--- config.mk ---
export PLATFORM = ihp-sg13g2
export DESIGN_NAME = prog_cmd_ctrl
export DESIGN_NICKNAME = d
export VERILOG_FILES = /design/src/rtl/prog_cmd_ctrl.sv
export SDC_FILE = /design/constraint.sdc
export NUM_CORES = 1
export LEC_CHECK = 0
export BUFFER_PORTS_ARGS = -buffer_cell sg13g2_buf_2
export CORE_UTILIZATION = 45
export DETAILED_ROUTE_END_ITERATION = 8
export MAX_ROUTING_LAYER = Metal4
export PLACE_DENSITY_LB_ADDON = 0.2
export SYNTH_ARGS = -nofsm -noshare
export SYNTH_HDL_FRONTEND = slang
export SYNTH_SLANG_ARGS = --single-unit
--- constraint.sdc ---
create_clock -name clk -period 3 [get_ports clk]
set_input_delay 0 -clock clk [delete_from_list [all_inputs] [get_ports clk]]
set_output_delay 0 -clock clk [all_outputs]
set_load 0.005 [all_outputs]
--- src/rtl/prog_cmd_ctrl.sv ---
// Byte-command controller: parses UART read/write/ping commands, issues single
// 16-bit SRAM word requests and replies on UART tx. Optional 'N' opcode via PROG_AUTOINC_EN.
module prog_cmd_ctrl #(
  parameter int unsigned TIMEOUT = 1023
) (
  input  logic        clk,
  input  logic        rst,
  input  logic        rx_valid,
  input  logic [7:0]  rx_data,
  output logic        rx_ready,
  output logic        tx_valid,
  output logic [7:0]  tx_data,
  input  logic        tx_ready,
  output logic        mem_valid,
  input  logic        mem_ready,
  output logic        mem_we,
  output logic [31:0] mem_addr,
  output logic [15:0] mem_wdata,
  input  logic        mem_done,
  input  logic [15:0] mem_rdata,
  output logic        busy
);

  localparam int unsigned TW = 16;
  localparam int unsigned AW = 32;
  localparam int unsigned DW = 16;

  localparam logic [7:0] OP_W  = 8'h57;
  localparam logic [7:0] OP_R  = 8'h52;
  localparam logic [7:0] OP_P  = 8'h50;
  localparam logic [7:0] RSP_K = 8'h4B;
  localparam logic [7:0] RSP_Q = 8'h3F;
  localparam logic [7:0] RSP_T = 8'h54;
`ifdef PROG_AUTOINC_EN
  localparam logic [7:0] OP_N  = 8'h4E;
`endif

  typedef enum logic [2:0] {
    S_IDLE, S_ADDR, S_DATA, S_REQ, S_WAIT, S_TX0, S_TX1
  } state_t;

  state_t          state_q, state_d;
  logic            we_q, we_d;
  logic [AW-1:0]   addr_q, addr_d;
  logic [DW-1:0]   wdata_q, wdata_d;
  logic [DW-1:0]   rdata_q, rdata_d;
  logic [1:0]      cnt_q, cnt_d;
  logic [TW-1:0]   tmo_q, tmo_d;
  logic [7:0]      tx_byte_q, tx_byte_d;
`ifdef PROG_AUTOINC_EN
  logic [AW-1:0]   last_q, last_d;
`endif

  logic rx_fire, tx_fire, tmo_hit;

  // Outputs decode only registered state
  assign rx_ready  = (state_q == S_IDLE) || (state_q == S_ADDR) || (state_q == S_DATA);
  assign tx_valid  = (state_q == S_TX0) || (state_q == S_TX1);
  assign tx_data   = (state_q == S_TX0) ? rdata_q[15:8] : tx_byte_q;
  assign mem_valid = (state_q == S_REQ);
  assign mem_we    = we_q;
  assign mem_addr  = {addr_q[AW-1:1], 1'b0};
  assign mem_wdata = wdata_q;
  assign busy      = (state_q != S_IDLE);

  assign rx_fire = rx_valid && rx_ready;
  assign tx_fire = tx_valid && tx_ready;
  assign tmo_hit = (tmo_q == TW'(TIMEOUT - 1));

  always_ff @(posedge clk or posedge rst) begin
    if (rst) begin
      state_q   <= S_IDLE;
      we_q      <= 1'b0;
      addr_q    <= '0;
      wdata_q   <= '0;
      rdata_q   <= '0;
      cnt_q     <= '0;
      tmo_q     <= '0;
      tx_byte_q <= '0;
`ifdef PROG_AUTOINC_EN
      last_q    <= '0;
`endif
    end else begin
      state_q   <= state_d;
      we_q      <= we_d;
      addr_q    <= addr_d;
      wdata_q   <= wdata_d;
      rdata_q   <= rdata_d;
      cnt_q     <= cnt_d;
      tmo_q     <= tmo_d;
      tx_byte_q <= tx_byte_d;
`ifdef PROG_AUTOINC_EN
      last_q    <= last_d;
`endif
    end
  end

  always_comb begin
    state_d   = state_q;
    we_d      = we_q;
    addr_d    = addr_q;
    wdata_d   = wdata_q;
    rdata_d   = rdata_q;
    cnt_d     = cnt_q;
    tmo_d     = tmo_q;
    tx_byte_d = tx_byte_q;
`ifdef PROG_AUTOINC_EN
    last_d    = last_q;
`endif
    case (state_q)
      S_IDLE: if (rx_fire) begin
        cnt_d = 2'd0;
        if (rx_data == OP_W) begin
          we_d    = 1'b1;
          state_d = S_ADDR;
        end else if (rx_data == OP_R) begin
          we_d    = 1'b0;
          state_d = S_ADDR;
        end else if (rx_data == OP_P) begin
          tx_byte_d = RSP_K;
          state_d   = S_TX1;
`ifdef PROG_AUTOINC_EN
        end else if (rx_data == OP_N) begin
          we_d    = 1'b1;
          addr_d  = last_q + AW'(2);
          state_d = S_DATA;
`endif
        end else begin
          tx_byte_d = RSP_Q;
          state_d   = S_TX1;
        end
      end
      S_ADDR: if (rx_fire) begin
        addr_d = {addr_q[AW-9:0], rx_data};
        cnt_d  = cnt_q + 2'd1;
        if (cnt_q == 2'd3) begin
          cnt_d   = 2'd0;
          state_d = we_q ? S_DATA : S_REQ;
        end
      end
      S_DATA: if (rx_fire) begin
        wdata_d = {wdata_q[7:0], rx_data};
        cnt_d   = cnt_q + 2'd1;
        if (cnt_q == 2'd1) begin
          cnt_d   = 2'd0;
          state_d = S_REQ;
        end
      end
      S_REQ: if (mem_ready) begin
        tmo_d   = '0;
        state_d = S_WAIT;
      end
      S_WAIT: begin
        tmo_d = tmo_q + TW'(1);
        // Completion takes priority over a coincident timeout
        if (mem_done) begin
`ifdef PROG_AUTOINC_EN
          last_d = {addr_q[AW-1:1], 1'b0};
`endif
          if (we_q) begin
            tx_byte_d = RSP_K;
            state_d   = S_TX1;
          end else begin
            rdata_d = mem_rdata;
            state_d = S_TX0;
          end
        end else if (tmo_hit) begin
          tx_byte_d = RSP_T;
          state_d   = S_TX1;
        end
      end
      S_TX0: if (tx_fire) begin
        tx_byte_d = rdata_q[7:0];
        state_d   = S_TX1;
      end
      S_TX1: if (tx_fire) begin
        state_d = S_IDLE;
      end
      default: state_d = S_IDLE;
    endcase
  end

endmodule

--- ihp-sg13g2_excerpts/config.mk ---
# Some lines of ihp-sg13g2/config.mk
# The design's config.mk overrides what is set with ?=.
export DONT_USE_CELLS += \
sg13g2_lgcp_1 \
sg13g2_sighold \
sg13g2_slgcp_1 \
sg13g2_dfrbp_2
export IO_PLACER_V ?= Metal2
export IO_PLACER_H ?= Metal3
export CORE_MARGIN ?= 17.5
export PLACE_DENSITY ?= 0.65
export MIN_ROUTING_LAYER    ?= Metal2
export MAX_ROUTING_LAYER    ?= Metal5
--- ihp-sg13g2_excerpts/tech.lef ---
# Some lines of ihp-sg13g2/lef/sg13g2_tech.lef
LAYER Metal2
  TYPE ROUTING ;
  DIRECTION VERTICAL ;
  PITCH 0.48 ;
  WIDTH 0.20 ;
END Metal2
LAYER Metal3
  TYPE ROUTING ;
  DIRECTION HORIZONTAL ;
  PITCH 0.42 ;
  WIDTH 0.20 ;
END Metal3
LAYER Metal4
  TYPE ROUTING ;
  DIRECTION VERTICAL ;
  PITCH 0.48 ;
  WIDTH 0.20 ;
END Metal4
LAYER Metal5
  TYPE ROUTING ;
  DIRECTION HORIZONTAL ;
  PITCH 0.42 ;
  WIDTH 0.20 ;
END Metal5
# Some lines of ihp-sg13g2/lef/sg13g2_stdcell.lef
SITE CoreSite
  CLASS CORE ;
  SIZE 0.48 BY 3.78 ;
END CoreSite
--- ihp-sg13g2_excerpts/setRC.tcl ---
# Some lines of ihp-sg13g2/setRC.tcl
# kohm/um and pF/um, for estimates until the routed wires are extracted.
set_layer_rc -layer Metal2 -resistance 2.53519E-03 -capacitance 1.69121E-04
set_layer_rc -layer Metal3 -resistance 1.54329E-03 -capacitance 1.82832E-04
set_layer_rc -layer Metal4 -resistance 6.31424E-04 -capacitance 1.66454E-04
set_layer_rc -layer Metal5 -resistance 6.84051E-04 -capacitance 8.57431E-05
set_wire_rc -signal -resistance 2.07259E-03 -capacitance 1.73072E-04
set_wire_rc -clock -resistance 2.48603E-03 -capacitance 1.44812E-04
--- ihp-sg13g2_excerpts/cells.lib ---
/* Excerpt of the cell library that the flow read, with its values unchanged. It holds, for a
   selection of cell families, the type with the most total area after synthesis (run 1). It also
   covers part of the worst setup path after layout (run 1). Delay tables are given for some arcs of
   that path. Everything else is left out. */
/* ihp-sg13g2/lib/sg13g2_stdcell_typ_1p20V_25C.lib */
library (sg13g2_stdcell_typ_1p20V_25C) {
  delay_model : table_lookup;
  capacitive_load_unit (1,pf);
  leakage_power_unit : "1pW";
  time_unit : "1ns";
  voltage_unit : "1V";
  nom_temperature : 25;
  nom_voltage : 1.2;
  operating_conditions (sg13g2_stdcell_typ_1p20V_25C) {
    process : 1;
    temperature : 25;
    voltage : 1.2;
  }
  lu_table_template (TIMING_DELAY_7x7ds1) {
    variable_1 : input_net_transition;
    variable_2 : total_output_net_capacitance;
  }
  cell (sg13g2_buf_1) {
    area : 7.2576;
    cell_leakage_power : 110.317;
    pin (X) {
      direction : "output";
      function : "A";
    }
    pin (A) {
      direction : "input";
      capacitance : 0.00226339;
    }
  }
  cell (sg13g2_dfrbpq_1) {
    area : 48.9888;
    cell_leakage_power : 510.516;
    pin (Q) {
      direction : "output";
      function : "IQ";
    }
    pin (CLK) {
      direction : "input";
      capacitance : 0.00276968;
    }
    pin (D) {
      direction : "input";
      capacitance : 0.00141962;
    }
    pin (RESET_B) {
      direction : "input";
      capacitance : 0.00508666;
    }
    ff (IQ,IQN) {
      clear : "RESET_B'";
      clocked_on : "CLK";
      next_state : "D";
    }
  }
  cell (sg13g2_dlygate4sd3_1) {
    area : 16.3296;
    pin (X) {
      direction : "output";
      function : "A";
      timing () {
        related_pin : "A";
        timing_sense : positive_unate;
        timing_type : combinational;
        cell_rise (TIMING_DELAY_7x7ds1) {
          index_1 ("0.0186, 0.0966, 0.174, 0.3294, 0.6408, 1.263, 2.5074");
          index_2 ("0.001, 0.0234, 0.039, 0.0648, 0.108, 0.18, 0.3");
          values ( \
            "0.345051, 0.422955, 0.467798, 0.540285, 0.660611, 0.859992, 1.19218", \
            "0.385669, 0.463611, 0.508373, 0.581009, 0.70106, 0.900757, 1.23277", \
            "0.415674, 0.493533, 0.53849, 0.610883, 0.731079, 0.930462, 1.26296", \
            "0.461351, 0.539393, 0.584227, 0.656789, 0.776793, 0.976513, 1.30874", \
            "0.528205, 0.60632, 0.651133, 0.723748, 0.843957, 1.04332, 1.37549", \
            "0.623385, 0.701443, 0.746487, 0.818748, 0.938895, 1.13876, 1.4709", \
            "0.743936, 0.822147, 0.867085, 0.939523, 1.05976, 1.25922, 1.59155" \
          );
        }
      }
    }
    pin (A) {
      direction : "input";
      capacitance : 0.00150175;
    }
  }
  cell (sg13g2_mux2_1) {
    area : 18.144;
    cell_leakage_power : 246.339;
    pin (X) {
      direction : "output";
      function : "(!S*A0)+(S*A1)";
    }
    pin (A0) {
      direction : "input";
      capacitance : 0.00278055;
    }
    pin (A1) {
      direction : "input";
      capacitance : 0.00288461;
    }
    pin (S) {
      direction : "input";
      capacitance : 0.00505031;
    }
  }
  cell (sg13g2_nor3_1) {
    area : 9.072;
    pin (Y) {
      direction : "output";
      function : "!(A+B+C)";
      timing () {
        related_pin : "B";
        timing_sense : negative_unate;
        timing_type : combinational;
        cell_rise (TIMING_DELAY_7x7ds1) {
          index_1 ("0.0186, 0.0966, 0.174, 0.3294, 0.6408, 1.263, 2.5074");
          index_2 ("0.001, 0.0234, 0.039, 0.0648, 0.108, 0.18, 0.3");
          values ( \
            "0.0713288, 0.270165, 0.406929, 0.632144, 1.00944, 1.63824, 2.68612", \
            "0.0964829, 0.298894, 0.436026, 0.66196, 1.03993, 1.66866, 2.71678", \
            "0.112423, 0.325133, 0.462346, 0.688677, 1.06671, 1.69619, 2.74478", \
            "0.133441, 0.375226, 0.51581, 0.743072, 1.12124, 1.75103, 2.80035", \
            "0.161297, 0.45986, 0.614888, 0.851935, 1.23404, 1.86441, 2.91316", \
            "0.203621, 0.587076, 0.772111, 1.03961, 1.44614, 2.08793, 3.13766", \
            "0.268895, 0.768212, 1.00489, 1.33168, 1.80298, 2.50073, 3.58586" \
          );
        }
      }
    }
    pin (A) {
      direction : "input";
      capacitance : 0.00301098;
    }
    pin (B) {
      direction : "input";
      capacitance : 0.00302226;
    }
    pin (C) {
      direction : "input";
      capacitance : 0.00289876;
    }
  }
}
Use of the excerpt's cells after synthesis (run 1)
Instances and area: dfrbpq_1 (number 94, area of all instances 4604.9 um^2); mux2_1 (number 82, area of all instances 1487.8 um^2); buf_1 (number 36, area of all instances 261.3 um^2); nor3_1 (number 4, area of all instances 36.3 um^2); types not in the excerpt (30) (number 182, area of all instances 1720.0 um^2); total (number 398, area of all instances 8110.3 um^2).

Cell delays on the worst setup path of the routed design (run 1)
With extracted wires. A load is pins plus wire; the timer also models wire resistance, so a delay can differ from the table's value at that load.

Path type: reg2reg. Clock arrival at the launching flip-flop: 0.3322 ns.

Arc by arc: dfrbpq_1 (arc CLK -> Q, edge in and out rise -> fall, wire delay to the input 0.0000 ns, input slew 0.0362 ns, load capacitance 0.0303 pF, cell delay 0.2324 ns); buf_1 (arc A -> X, edge in and out fall -> fall, wire delay to the input 0.0005 ns, input slew 0.0983 ns, load capacitance 0.0325 pF, cell delay 0.1629 ns); nor3_1 (arc B -> Y, edge in and out fall -> rise, wire delay to the input 0.0001 ns, input slew 0.1064 ns, load capacitance 0.0209 pF, cell delay 0.2791 ns); nand4_1 (arc D -> Y, edge in and out rise -> fall, wire delay to the input 0.0004 ns, input slew 0.2914 ns, load capacitance 0.0042 pF, cell delay 0.1744 ns); a21oi_1 (arc A2 -> Y, edge in and out fall -> rise, wire delay to the input 0.0000 ns, input slew 0.1225 ns, load capacitance 0.0020 pF, cell delay 0.0949 ns); dlygate4sd3_1 (arc A -> X, edge in and out rise -> rise, wire delay to the input 0.0000 ns, input slew 0.0532 ns, load capacitance 0.0044 pF, cell delay 0.3747 ns); a21oi_1 (arc B1 -> Y, edge in and out rise -> fall, wire delay to the input 0.0000 ns, input slew 0.0393 ns, load capacitance 0.0028 pF, cell delay 0.0326 ns); dlygate4sd3_1 (arc A -> X, edge in and out fall -> fall, wire delay to the input 0.0000 ns, input slew 0.0412 ns, load capacitance 0.0040 pF, cell delay 0.3818 ns).

Arrival time: 2.0662 ns. Required time: 3.2113 ns. Setup slack: 1.1451 ns.

==> flow_summary.json, run 1 <==
{
  "hpwl_um": 10900,
  "reg2regPathDepth": 7,
  "firstDrtPassIters": 4,
  "yosys.area.top_type": "dfrbpq_1",
  "numClockSinks": 94,
  "drv_fanout": 1,
  "fin_crit_sh": 0.618,
  "hold_viol_final": 0,
  "startpoint": "state_q[0]$_DFFE_PP0P_",
  "maxCapViolations": 0,
  "cts_made_buffers": 17,
  "antenna_found_initial": 0,
  "timing.rr.end": "mem_we$_DFFE_PP0P_",
  "fin_crit_ns": 1.85,
  "yosysUniqueCellTypes": 34,
  "cp_max_fo": 7,
  "end_kind": "flip-flop",
  "cp-start-kind": "flip-flop",
  "dr.first_iter.drc_count": 87,
  "cts_tree": "built",
  "drc_errors": 0,
  "final_antenna_net_count": 0,
  "grt_pass1_vias": 3375,
  "tns_ns": 0,
  "yosys_most_used_dff": "dfrbpq_1",
  "fin_nets": 542,
  "tightest_slew_ns": 0.524,
  "seq_area_frac_synth": 0.568,
  "viasPerCell": 5.98,
  "overflow": 0,
  "maxSlewHeadroom": 0.791,
  "drive_gt1_frac": 0.219,
  "metal3_length_um": 6410,
  "wl_metal4_um": 81,
  "wire_per_inst_um": 27.7,
  "grt_max_degree": 17,
  "cts_repair_resize_count": 0,
  "fin_skew_ns": 0.00972,
  "num_vias": 3060,
  "clkTransAtPathRegs_ns": 0.04,
  "fmax_mhz": 539,
  "worstPathArrival_ns": 2.07,
  "hold_path.class": "input port to asynchronous set/reset pin",
  "fin_util": 0.536,
  "rsz0062_at_grt": "false",
  "antennaDiodeCount": 0,
  "slew_viol_final": 0,
  "drt-total-wl_um": 14200,
  "status": "finished, violations left",
  "routabilityCongestion": 0.605,
  "ios": 91,
  "grt_use_total": 0.0951,
  "wl_metal2_um": 7690,
  "dieArea_um2": 28600,
  "p_per_area_nw_per_um2": 469,
  "synth_warnings": 1,
  "synth_most_common_cell": "dfrbpq_1",
  "htree_num_levels": 4,
  "syn_inst": 398,
  "p_leak_nw": 579,
  "clk_latency_ns": 0.33,
  "synth-seq-cells": 94,
  "fp-row-count": 35,
  "synth.area.top_cells": "dfrbpq_1 (57%), mux2_1 (18%), buf_1 (3.2%), o21ai_1 (3.1%), nand2_1 (2.2%)",
  "synth_common_cells": "dfrbpq_1 (94), mux2_1 (82), buf_1 (36), o21ai_1 (28), nand2_1 (25)",
  "worstSetupEndpoint": "mem_we$_DFFE_PP0P_",
  "cts_setup_buffers": 0,
  "die_width_um": 169,
  "synth_top_area_frac": 0.568,
  "worstReg2RegStart": "state_q[0]$_DFFE_PP0P_",
  "synth_area_per_cell_um2": 20.4,
  "syn_to_final_growth_pct": 17.1,
  "power_w": 0.00445,
  "fp.dieH_um": 169,
  "coreArea_um2": 17700,
  "synth_nets": 428,
  "grt_pass1_wl_um": 22600,
  "n_tap_cell": 0,
  "io_buffers": 89,
  "clock_tree.root_cell": "buf_4",
  "cts_buffer_depth": 2,
  "initial_utilization": 0.458,
  "worst-setup-path-type": "flip-flop to flip-flop",
  "syn_area_um2": 8110,
  "violations": "fanout limit",
  "r2r_slack_ns": 1.15,
  "ir_drop_v": 0.00347,
  "required_ns": 3.21,
  "finalSetupViolCount": 0
}
[critical path, cell delays in order (launching register included)]
cell,delay (ns)
dfrbpq_1,0.23
buf_1,0.16
nor3_1,0.28
nand4_1,0.17
a21oi_1,0.09
dlygate4sd3_1,0.37
a21oi_1,0.03
dlygate4sd3_1,0.38
[what timing repair did]
item / CTS / global route
endpoints found under the hold margin: 34 / 0
setup endpoints to repair: 0 / 0
hold buffers: 27 / 0
[layout make-up]
cell class,instances,area (um2)
sequential,94,4600
clock buffer,17,392
timing repair buffer,145,1460
clock inverter,2,10.9
inverter,16,87.1
multi-input combinational,237,2940
tie,1,7.26
fill,954,8220
[how the worst min path moves through the flow]
stage          slack [ns]           from                  endpoint  cells after the start
2_1_floorplan        0.09     rx_data[0]        mem_we$_DFFE_PP0P_                      2
3_3_place_gp         0.19   mem_rdata[8]    rdata_q[8]$_DFFE_PP0P_                      2
3_5_place_dp         0.20  mem_rdata[12]   rdata_q[12]$_DFFE_PP0P_                      2
6_report             0.02            rst  tx_byte_q[4]$_DFFE_PP0P_                      2
5_1_grt             0.008            rst  tx_byte_q[4]$_DFFE_PP0P_                      2
4_1_cts              0.02            rst  tx_byte_q[4]$_DFFE_PP0P_                      2
[per-layer routing]
metal   part of all wire  vias to the layer above  GRT usage
Metal1                 -                     1644          -
Metal2              0.54                     1403      0.168
Metal3              0.45                       13      0.112
Metal4            0.0057                        0          0
Metal5                 0                        -          -
[stage by stage]
step	hold WS [ns]	cells	instance area (um2)	setup slack [ns]
floorplan	0.0941	398	8110	1.17
global placement	0.193	466	8660	1.41
detailed placement	0.197	466	8660	1.35
CTS	0.0152	512	9500	1.15
global route	0.00802	512	9500	1.01
finish	0.0161	512	9500	1.15
[kinds of logic (layout without fill, tap and decap cells)]
group | after synthesis | in the layout | share of synthesized area
compound gates | 49 | 49 | 0.0579
mux | 83 | 83 | 0.186
flops | 94 | 94 | 0.568
buf+inv | 66 | 180 | 0.0689
simple gates | 103 | 103 | 0.115
other cells | 1 | 1 | 0.000895
xor+xnor | 2 | 2 | 0.00358
[where the power goes]
group / switching (W) / internal [W]
Combinational: 0.000455 / 0.000652
Clock: 0.000308 / 0.000404
Sequential: 0.000232 / 0.00240
[sequential cells by signal, indices dropped and copies added (netlist names)]
| signal | count |
|---|---|
| addr_q | 32 |
| cnt_q | 2 |
| mem_wdata | 16 |
| mem_we | 1 |
| rdata_q | 16 |
| state_q | 3 |
| tmo_q | 16 |
| tx_byte_q | 8 |
[cell usage in the layout, fill, tap and decap left out, types with 2 or more instances in the layout]
| cell type | n |
|---|---|
| o21ai_1 | 28 |
| buf_2 | 89 |
| nor3_1 | 4 |
| a21oi_1 | 13 |
| nand2_2 | 2 |
| nand2b_1 | 9 |
| inv_1 | 18 |
| nand2_1 | 25 |
| nor2b_1 | 6 |
| mux2_1 | 82 |
| and2_1 | 13 |
| buf_8 | 16 |
| nor4_1 | 5 |
| a22oi_1 | 2 |
| buf_1 | 29 |
| a21o_1 | 6 |
| nand4_1 | 6 |
| or3_1 | 2 |
| dfrbpq_1 | 94 |
| nand3_1 | 11 |
| nor2_1 | 12 |
| dlygate4sd3_1 | 27 |
Power figures use the tool's default switching activity.
==> run 2, diff against run 1 <==
==> constraint.sdc (replaced) <==
create_clock -name clk -period 1.85 [get_ports clk]
set_input_delay 0 -clock clk [delete_from_list [all_inputs] [get_ports clk]]
set_output_delay 0 -clock clk [all_outputs]
set_load 0.005 [all_outputs]
==> flow_summary.json, run 2 (synthesized netlist as in run 1, its figures left out) <==
{
  "regMostFlops": "addr_q",
  "grt_pass1_vias": 3517,
  "cts_buffer_depth": 2,
  "drv_fanout": 1,
  "htree_num_levels": 4,
  "cts_made_buffers": 17,
  "multi_input_area_um2": 2960,
  "end_kind": "flip-flop",
  "post-place-ws_ns": 0.361,
  "fin_crit_ns": 1.72,
  "maxSlewHeadroom": 0.824,
  "rsz0062_at_grt": "false",
  "fillers": 943,
  "r2r_slack_ns": 0.13,
  "clk_latency_ns": 0.33,
  "design_area_um2": 9570,
  "metal3_length_um": 6610,
  "drc_errors": 0,
  "fin_ws_ns": 0.130,
  "fin_nets": 547,
  "grt_pass1_wl_um": 23400,
  "overflow": 0,
  "fmax_mhz": 581,
  "fin_skew_ns": 0.00329,
  "grt_max_degree": 17,
  "clkTransAtPathRegs_ns": 0.04,
  "dpl-instance-area_um2": 8700,
  "antenna_found_initial": 0,
  "violations": "fanout limit",
  "final_common_cell": "dfrbpq_1",
  "ios": 91,
  "initial_utilization": 0.458,
  "required_ns": 2.07,
  "worstReg2RegStart": "state_q[2]$_DFFE_PP0P_",
  "coreArea_um2": 17700,
  "antennaDiodeCount": 0,
  "dieArea_um2": 28600,
  "timing.rr.end": "mem_we$_DFFE_PP0P_",
  "n_tap_cell": 0,
  "worstPathArrival_ns": 1.94,
  "startpoint": "state_q[2]$_DFFE_PP0P_",
  "reg2regPathDepth": 8,
  "seqCellArea_um2": 4600,
  "drt-total-wl_um": 14600,
  "clock_tree.root_cell": "buf_4",
  "io_buffers": 89,
  "wl_metal4_um": 114,
  "fp.dieH_um": 169,
  "slew_viol_final": 0,
  "fp-row-count": 35,
  "cp-start-kind": "flip-flop",
  "finalSetupViolCount": 0,
  "syn_to_final_growth_pct": 18.0,
  "cts_tree": "built",
  "numClockSinks": 94,
  "top_layer_used": "Metal4",
  "firstDrtPassIters": 4,
  "die_width_um": 169,
  "fin_util": 0.540,
  "hold_slack_ns": 0.0230,
  "final_cell_mix": "dfrbpq_1 (94), buf_2 (92), mux2_1 (82)",
  "wire_per_inst_um": 28.2,
  "p_per_area_nw_per_um2": 757,
  "hold_path.class": "input port to asynchronous set/reset pin",
  "worstSetupEndpoint": "mem_we$_DFFE_PP0P_",
  "tightest_slew_ns": 0.442,
  "num_vias": 3142,
  "dr.first_iter.drc_count": 162,
  "drive_gt1_frac": 0.228,
  "status": "finished, violations left",
  "fin_crit_sh": 0.930,
  "tns_ns": 0,
  "worst-setup-path-type": "flip-flop to flip-flop",
  "ir_drop_v": 0.00711,
  "final_antenna_net_count": 0,
  "maxCapViolations": 0,
  "viasPerCell": 6.08,
  "hold_viol_final": 0,
  "p_leak_nw": 577,
  "cp_max_fo": 7,
  "largest_reg_flops": 32,
  "wl_metal2_um": 7850,
  "grt_use_total": 0.0994,
  "hpwl_um": 11200,
  "routabilityCongestion": 0.594
}
## run 2: cell types whose count changed in the layout (fill, tap and decap cells not counted)
cell    delta
buf_2      +3
buf_1      +1
buf_4      +1
nor3_1     -1
nor3_2     +1
nor4_1     -1
nor4_2     +1
## run 2: stage by stage
| step | total power, W | cells |
|---|---|---|
| 2_1_floorplan | 0.00554 | 398 |
| 3_3_place_gp | 0.00605 | 471 |
| 3_5_place_dp | 0.00610 | 471 |
| 4_1_cts | 0.00730 | 517 |
| 5_1_grt | 0.00764 | 517 |
| 6_report | 0.00724 | 517 |
## run 2: worst min-delay path by stage
stage	startpoint	end	slack, ns	cells after the start
after floorplan	rx_data[0]	mem_we$_DFFE_PP0P_	0.09	2
after global placement	mem_rdata[15]	rdata_q[15]$_DFFE_PP0P_	0.19	2
after detailed placement	mem_rdata[13]	rdata_q[13]$_DFFE_PP0P_	0.20	2
after CTS	rst	rdata_q[12]$_DFFE_PP0P_	0.02	2
after global routing	rst	rdata_q[12]$_DFFE_PP0P_	0.04	2
final	rst	rdata_q[12]$_DFFE_PP0P_	0.02	2
## run 2: final cells by class
cell class | count | area share
Sequential cell | 94 | 0.481
Multi-Input combinational cell | 237 | 0.309
Timing Repair Buffer | 150 | 0.158
Clock buffer | 17 | 0.0410
Inverter | 16 | 0.00910
Clock inverter | 2 | 0.00114
Tie cell | 1 | 0.000759
## run 2: what timing repair did
item / 4_1_cts / 5_1_grt
endpoints found under the setup margin: 0 / 1
setup buffers: 0 / 0
hold buffers: 27 / 0
resized for setup: 0 / 4
endpoints found under the hold margin: 34 / 0
## run 2: routing by layer
| metal | vias up | GRT usage |
|---|---|---|
| Metal1 | 1650 | - |
| Metal2 | 1463 | 0.175 |
| Metal3 | 29 | 0.118 |
| Metal4 | 0 | 0 |
| Metal5 | - | - |
## run 2: critical path: stages, from the launching register on
cell and delay, ns:
dfrbpq_1 0.23, buf_4 0.12, nor3_2 0.12, buf_2 0.13, nand4_1 0.11, a21oi_1 0.09
dlygate4sd3_1 0.38, a21oi_1 0.03, dlygate4sd3_1 0.38
## run 2: report_power, final
part	total (W)	switching (W)	internal [W]
logic	0.00183	0.000751	0.00107
clock network	0.00115	0.000492	0.000655
registers	0.00427	0.000373	0.00389
==> run 3, diff against run 2 <==
--- a/config.mk
+++ b/config.mk
@@ -7,6 +7,7 @@
 export LEC_CHECK = 0
 export BUFFER_PORTS_ARGS = -buffer_cell sg13g2_buf_2
 export CORE_UTILIZATION = 45
+export CTS_BUF_LIST = sg13g2_buf_8 sg13g2_buf_16
 export DETAILED_ROUTE_END_ITERATION = 8
 export MAX_ROUTING_LAYER = Metal4
 export PLACE_DENSITY_LB_ADDON = 0.2
==> flow_summary.json, run 3 (synthesized netlist as in run 1, its figures left out) <==
{
  "status": "finished, violations left",
  "violations": "fanout limit",
  "tightest_slew_ns": 0.436,
  "fin_skew_ns": 0.00413,
  "path_cells": "dlygate4sd3_1, buf_2, nand2b_1, nor4_1, buf_1, nand4_1, a21oi_1, a21oi_1, dlygate4sd3_1",
  "numClockSinks": 94,
  "largest_reg_flops": 32,
  "fmax_mhz": 662,
  "cp-start-kind": "input port",
  "timing.rr.end": "tx_byte_q[3]$_DFFE_PP0P_",
  "reg2regPathDepth": 5,
  "final_common_cell": "dfrbpq_1",
  "final_antenna_net_count": 0,
  "post-place-ws_ns": 0.361,
  "hpwl_um": 11200,
  "worst-setup-path-type": "input port to flip-flop",
  "fin_ws_ns": 0.339,
  "antenna_found_initial": 0,
  "switching_share": 0.215,
  "dp_cells": 471,
  "cp_slowest_stage_delay_ns": 0.38,
  "grt_pass1_vias": 3524,
  "top_layer_used": "Metal4",
  "hold_path_depth": 3,
  "critPathSlowestCell": "dlygate4sd3_1",
  "worstHoldEndpoint": "mem_wdata[2]$_DFFE_PP0P_",
  "fin_util": 0.557,
  "grt_pass1_wl_um": 23500,
  "num_vias": 3124,
  "timing.critical_path.max_delay_family": "buffers and inverters",
  "slew_viol_final": 0,
  "cts_buffer_depth": 2,
  "p_clk_frac": 0.238,
  "cp.buffers_inverters": 4,
  "fin_nets": 545,
  "wire_per_inst_um": 28.2,
  "initial_utilization": 0.458,
  "cts_tree": "built",
  "rsz0062_at_grt": "false",
  "fin_crit_ns": 1.51,
  "routabilityCongestion": 0.594,
  "clkTransAtPathRegs_ns": 0.03,
  "maxCapViolations": 0,
  "p_per_area_nw_per_um2": 808,
  "finalNonFillerCells": 515,
  "pwr-share-seq": 0.535,
  "viasPerCell": 6.07,
  "fp-row-count": 35,
  "dieArea_um2": 28600,
  "cts_made_buffers": 17,
  "clock_tree.root_cell": "buf_8",
  "wl_metal2_um": 7840,
  "switchingPower_w": 0.00171,
  "p_comb_frac": 0.227,
  "drt-total-wl_um": 14500,
  "regMostFlops": "addr_q",
  "hold_viol_final": 0,
  "finalSetupViolCount": 0,
  "dr.first_iter.drc_count": 147,
  "required_ns": 2.02,
  "worstPathArrival_ns": 1.68,
  "hold_path.class": "input port to flip-flop",
  "coreArea_um2": 17700,
  "tns_ns": 0,
  "syn_to_final_growth_pct": 21.7,
  "htree_num_levels": 4,
  "fillers": 913,
  "drive_gt1_frac": 0.223,
  "p_leak_nw": 571,
  "fp.dieH_um": 169,
  "hold_slack_ns": 0.0281,
  "ios": 91,
  "n_tap_cell": 0,
  "drc_errors": 0,
  "wl_metal4_um": 125,
  "die_width_um": 169,
  "internal_power_w": 0.00626,
  "cp_max_fo": 3,
  "final_cell_mix": "dfrbpq_1 (94), buf_2 (92), mux2_1 (82)",
  "worstReg2RegStart": "tmo_q[3]$_DFFE_PP0P_",
  "hold_start": "rx_data[2]",
  "antennaDiodeCount": 0,
  "maxSlewHeadroom": 0.826,
  "overflow": 0,
  "io_buffers": 89,
  "drv_fanout": 1,
  "clk_latency_ns": 0.29,
  "end_kind": "flip-flop",
  "fin_crit_sh": 0.817,
  "ir_drop_v": 0.00816,
  "grt_max_degree": 17,
  "metal3_length_um": 6560,
  "grt_use_total": 0.0998,
  "firstDrtPassIters": 4,
  "r2r_slack_ns": 0.37
}
## run 3: cell types whose count changed in the layout (fill, tap and decap cells not counted)
| cell | delta |
|---|---|
| nor3_2 | -1 |
| buf_16 | +16 |
| dlygate4sd3_1 | -2 |
| nor4_2 | -1 |
| buf_8 | -15 |
| buf_4 | -2 |
| buf_1 | +1 |
| nor3_1 | +1 |
| nor4_1 | +1 |
## run 3: worst max path at each step
stage,startpoint,to,cells past startpoint
floorplan,rst,addr_q[0]$_DFFE_PP0P_,1
finish,rx_data[7],mem_we$_DFFE_PP0P_,9
detailed placement,tmo_q[3]$_DFFE_PP0P_,tx_byte_q[0]$_DFFE_PP0P_,5
CTS,rx_data[7],mem_we$_DFFE_PP0P_,9
global placement,tmo_q[3]$_DFFE_PP0P_,tx_byte_q[7]$_DFFE_PP0P_,5
global route,tmo_q[2]$_DFFE_PP0P_,tx_byte_q[3]$_DFFE_PP0P_,5
## run 3: metrics by stage
step           power [W]  instance area (um2)
2_1_floorplan    0.00554                 8110
3_3_place_gp     0.00605                 8700
3_5_place_dp     0.00610                 8700
4_1_cts          0.00805                 9870
5_1_grt          0.00838                 9870
6_report         0.00797                 9870
## run 3: repair_timing
item | CTS | global route
hold buffers | 25 | 0
setup buffers | 0 | 0
endpoints found under the setup margin | 0 | 0
gates resized for setup | 0 | 0
endpoints found under the hold margin | 32 | 0
## run 3: final cells by class
cell class                 count  area [um2]  area share
clock buffer                  17         749      0.0759
timing repair buffer         148        1470       0.149
inverter                      16        87.1     0.00883
sequential                    94        4600       0.467
clock inverter                 2        10.9     0.00110
tie                            1        7.26    0.000736
multi-input combinational    237        2940       0.298
## run 3: layer usage
metal	GRT usage	up-vias
Metal4	0	0
Metal3	0.116	32
Metal2	0.178	1447
Metal1	-	1645
Metal5	-	-
## run 3: worst register-to-register path, stage by stage (launching register included)
cell and delay, ns:
dfrbpq_1 0.24, nand4_1 0.16, or4_1 0.21, o21ai_1 0.13, nand3_1 0.40, mux2_1 0.22
## run 3: power by group through the flow
stage / logic [W] / clock network (W) / registers [W]
2_1_floorplan: 0.00137 / 0 / 0.00417
3_3_place_gp: 0.00177 / 0 / 0.00428
3_5_place_dp: 0.00180 / 0 / 0.00430
4_1_cts: 0.00184 / 0.00193 / 0.00428
5_1_grt: 0.00201 / 0.00200 / 0.00436
6_report: 0.00181 / 0.00190 / 0.00427
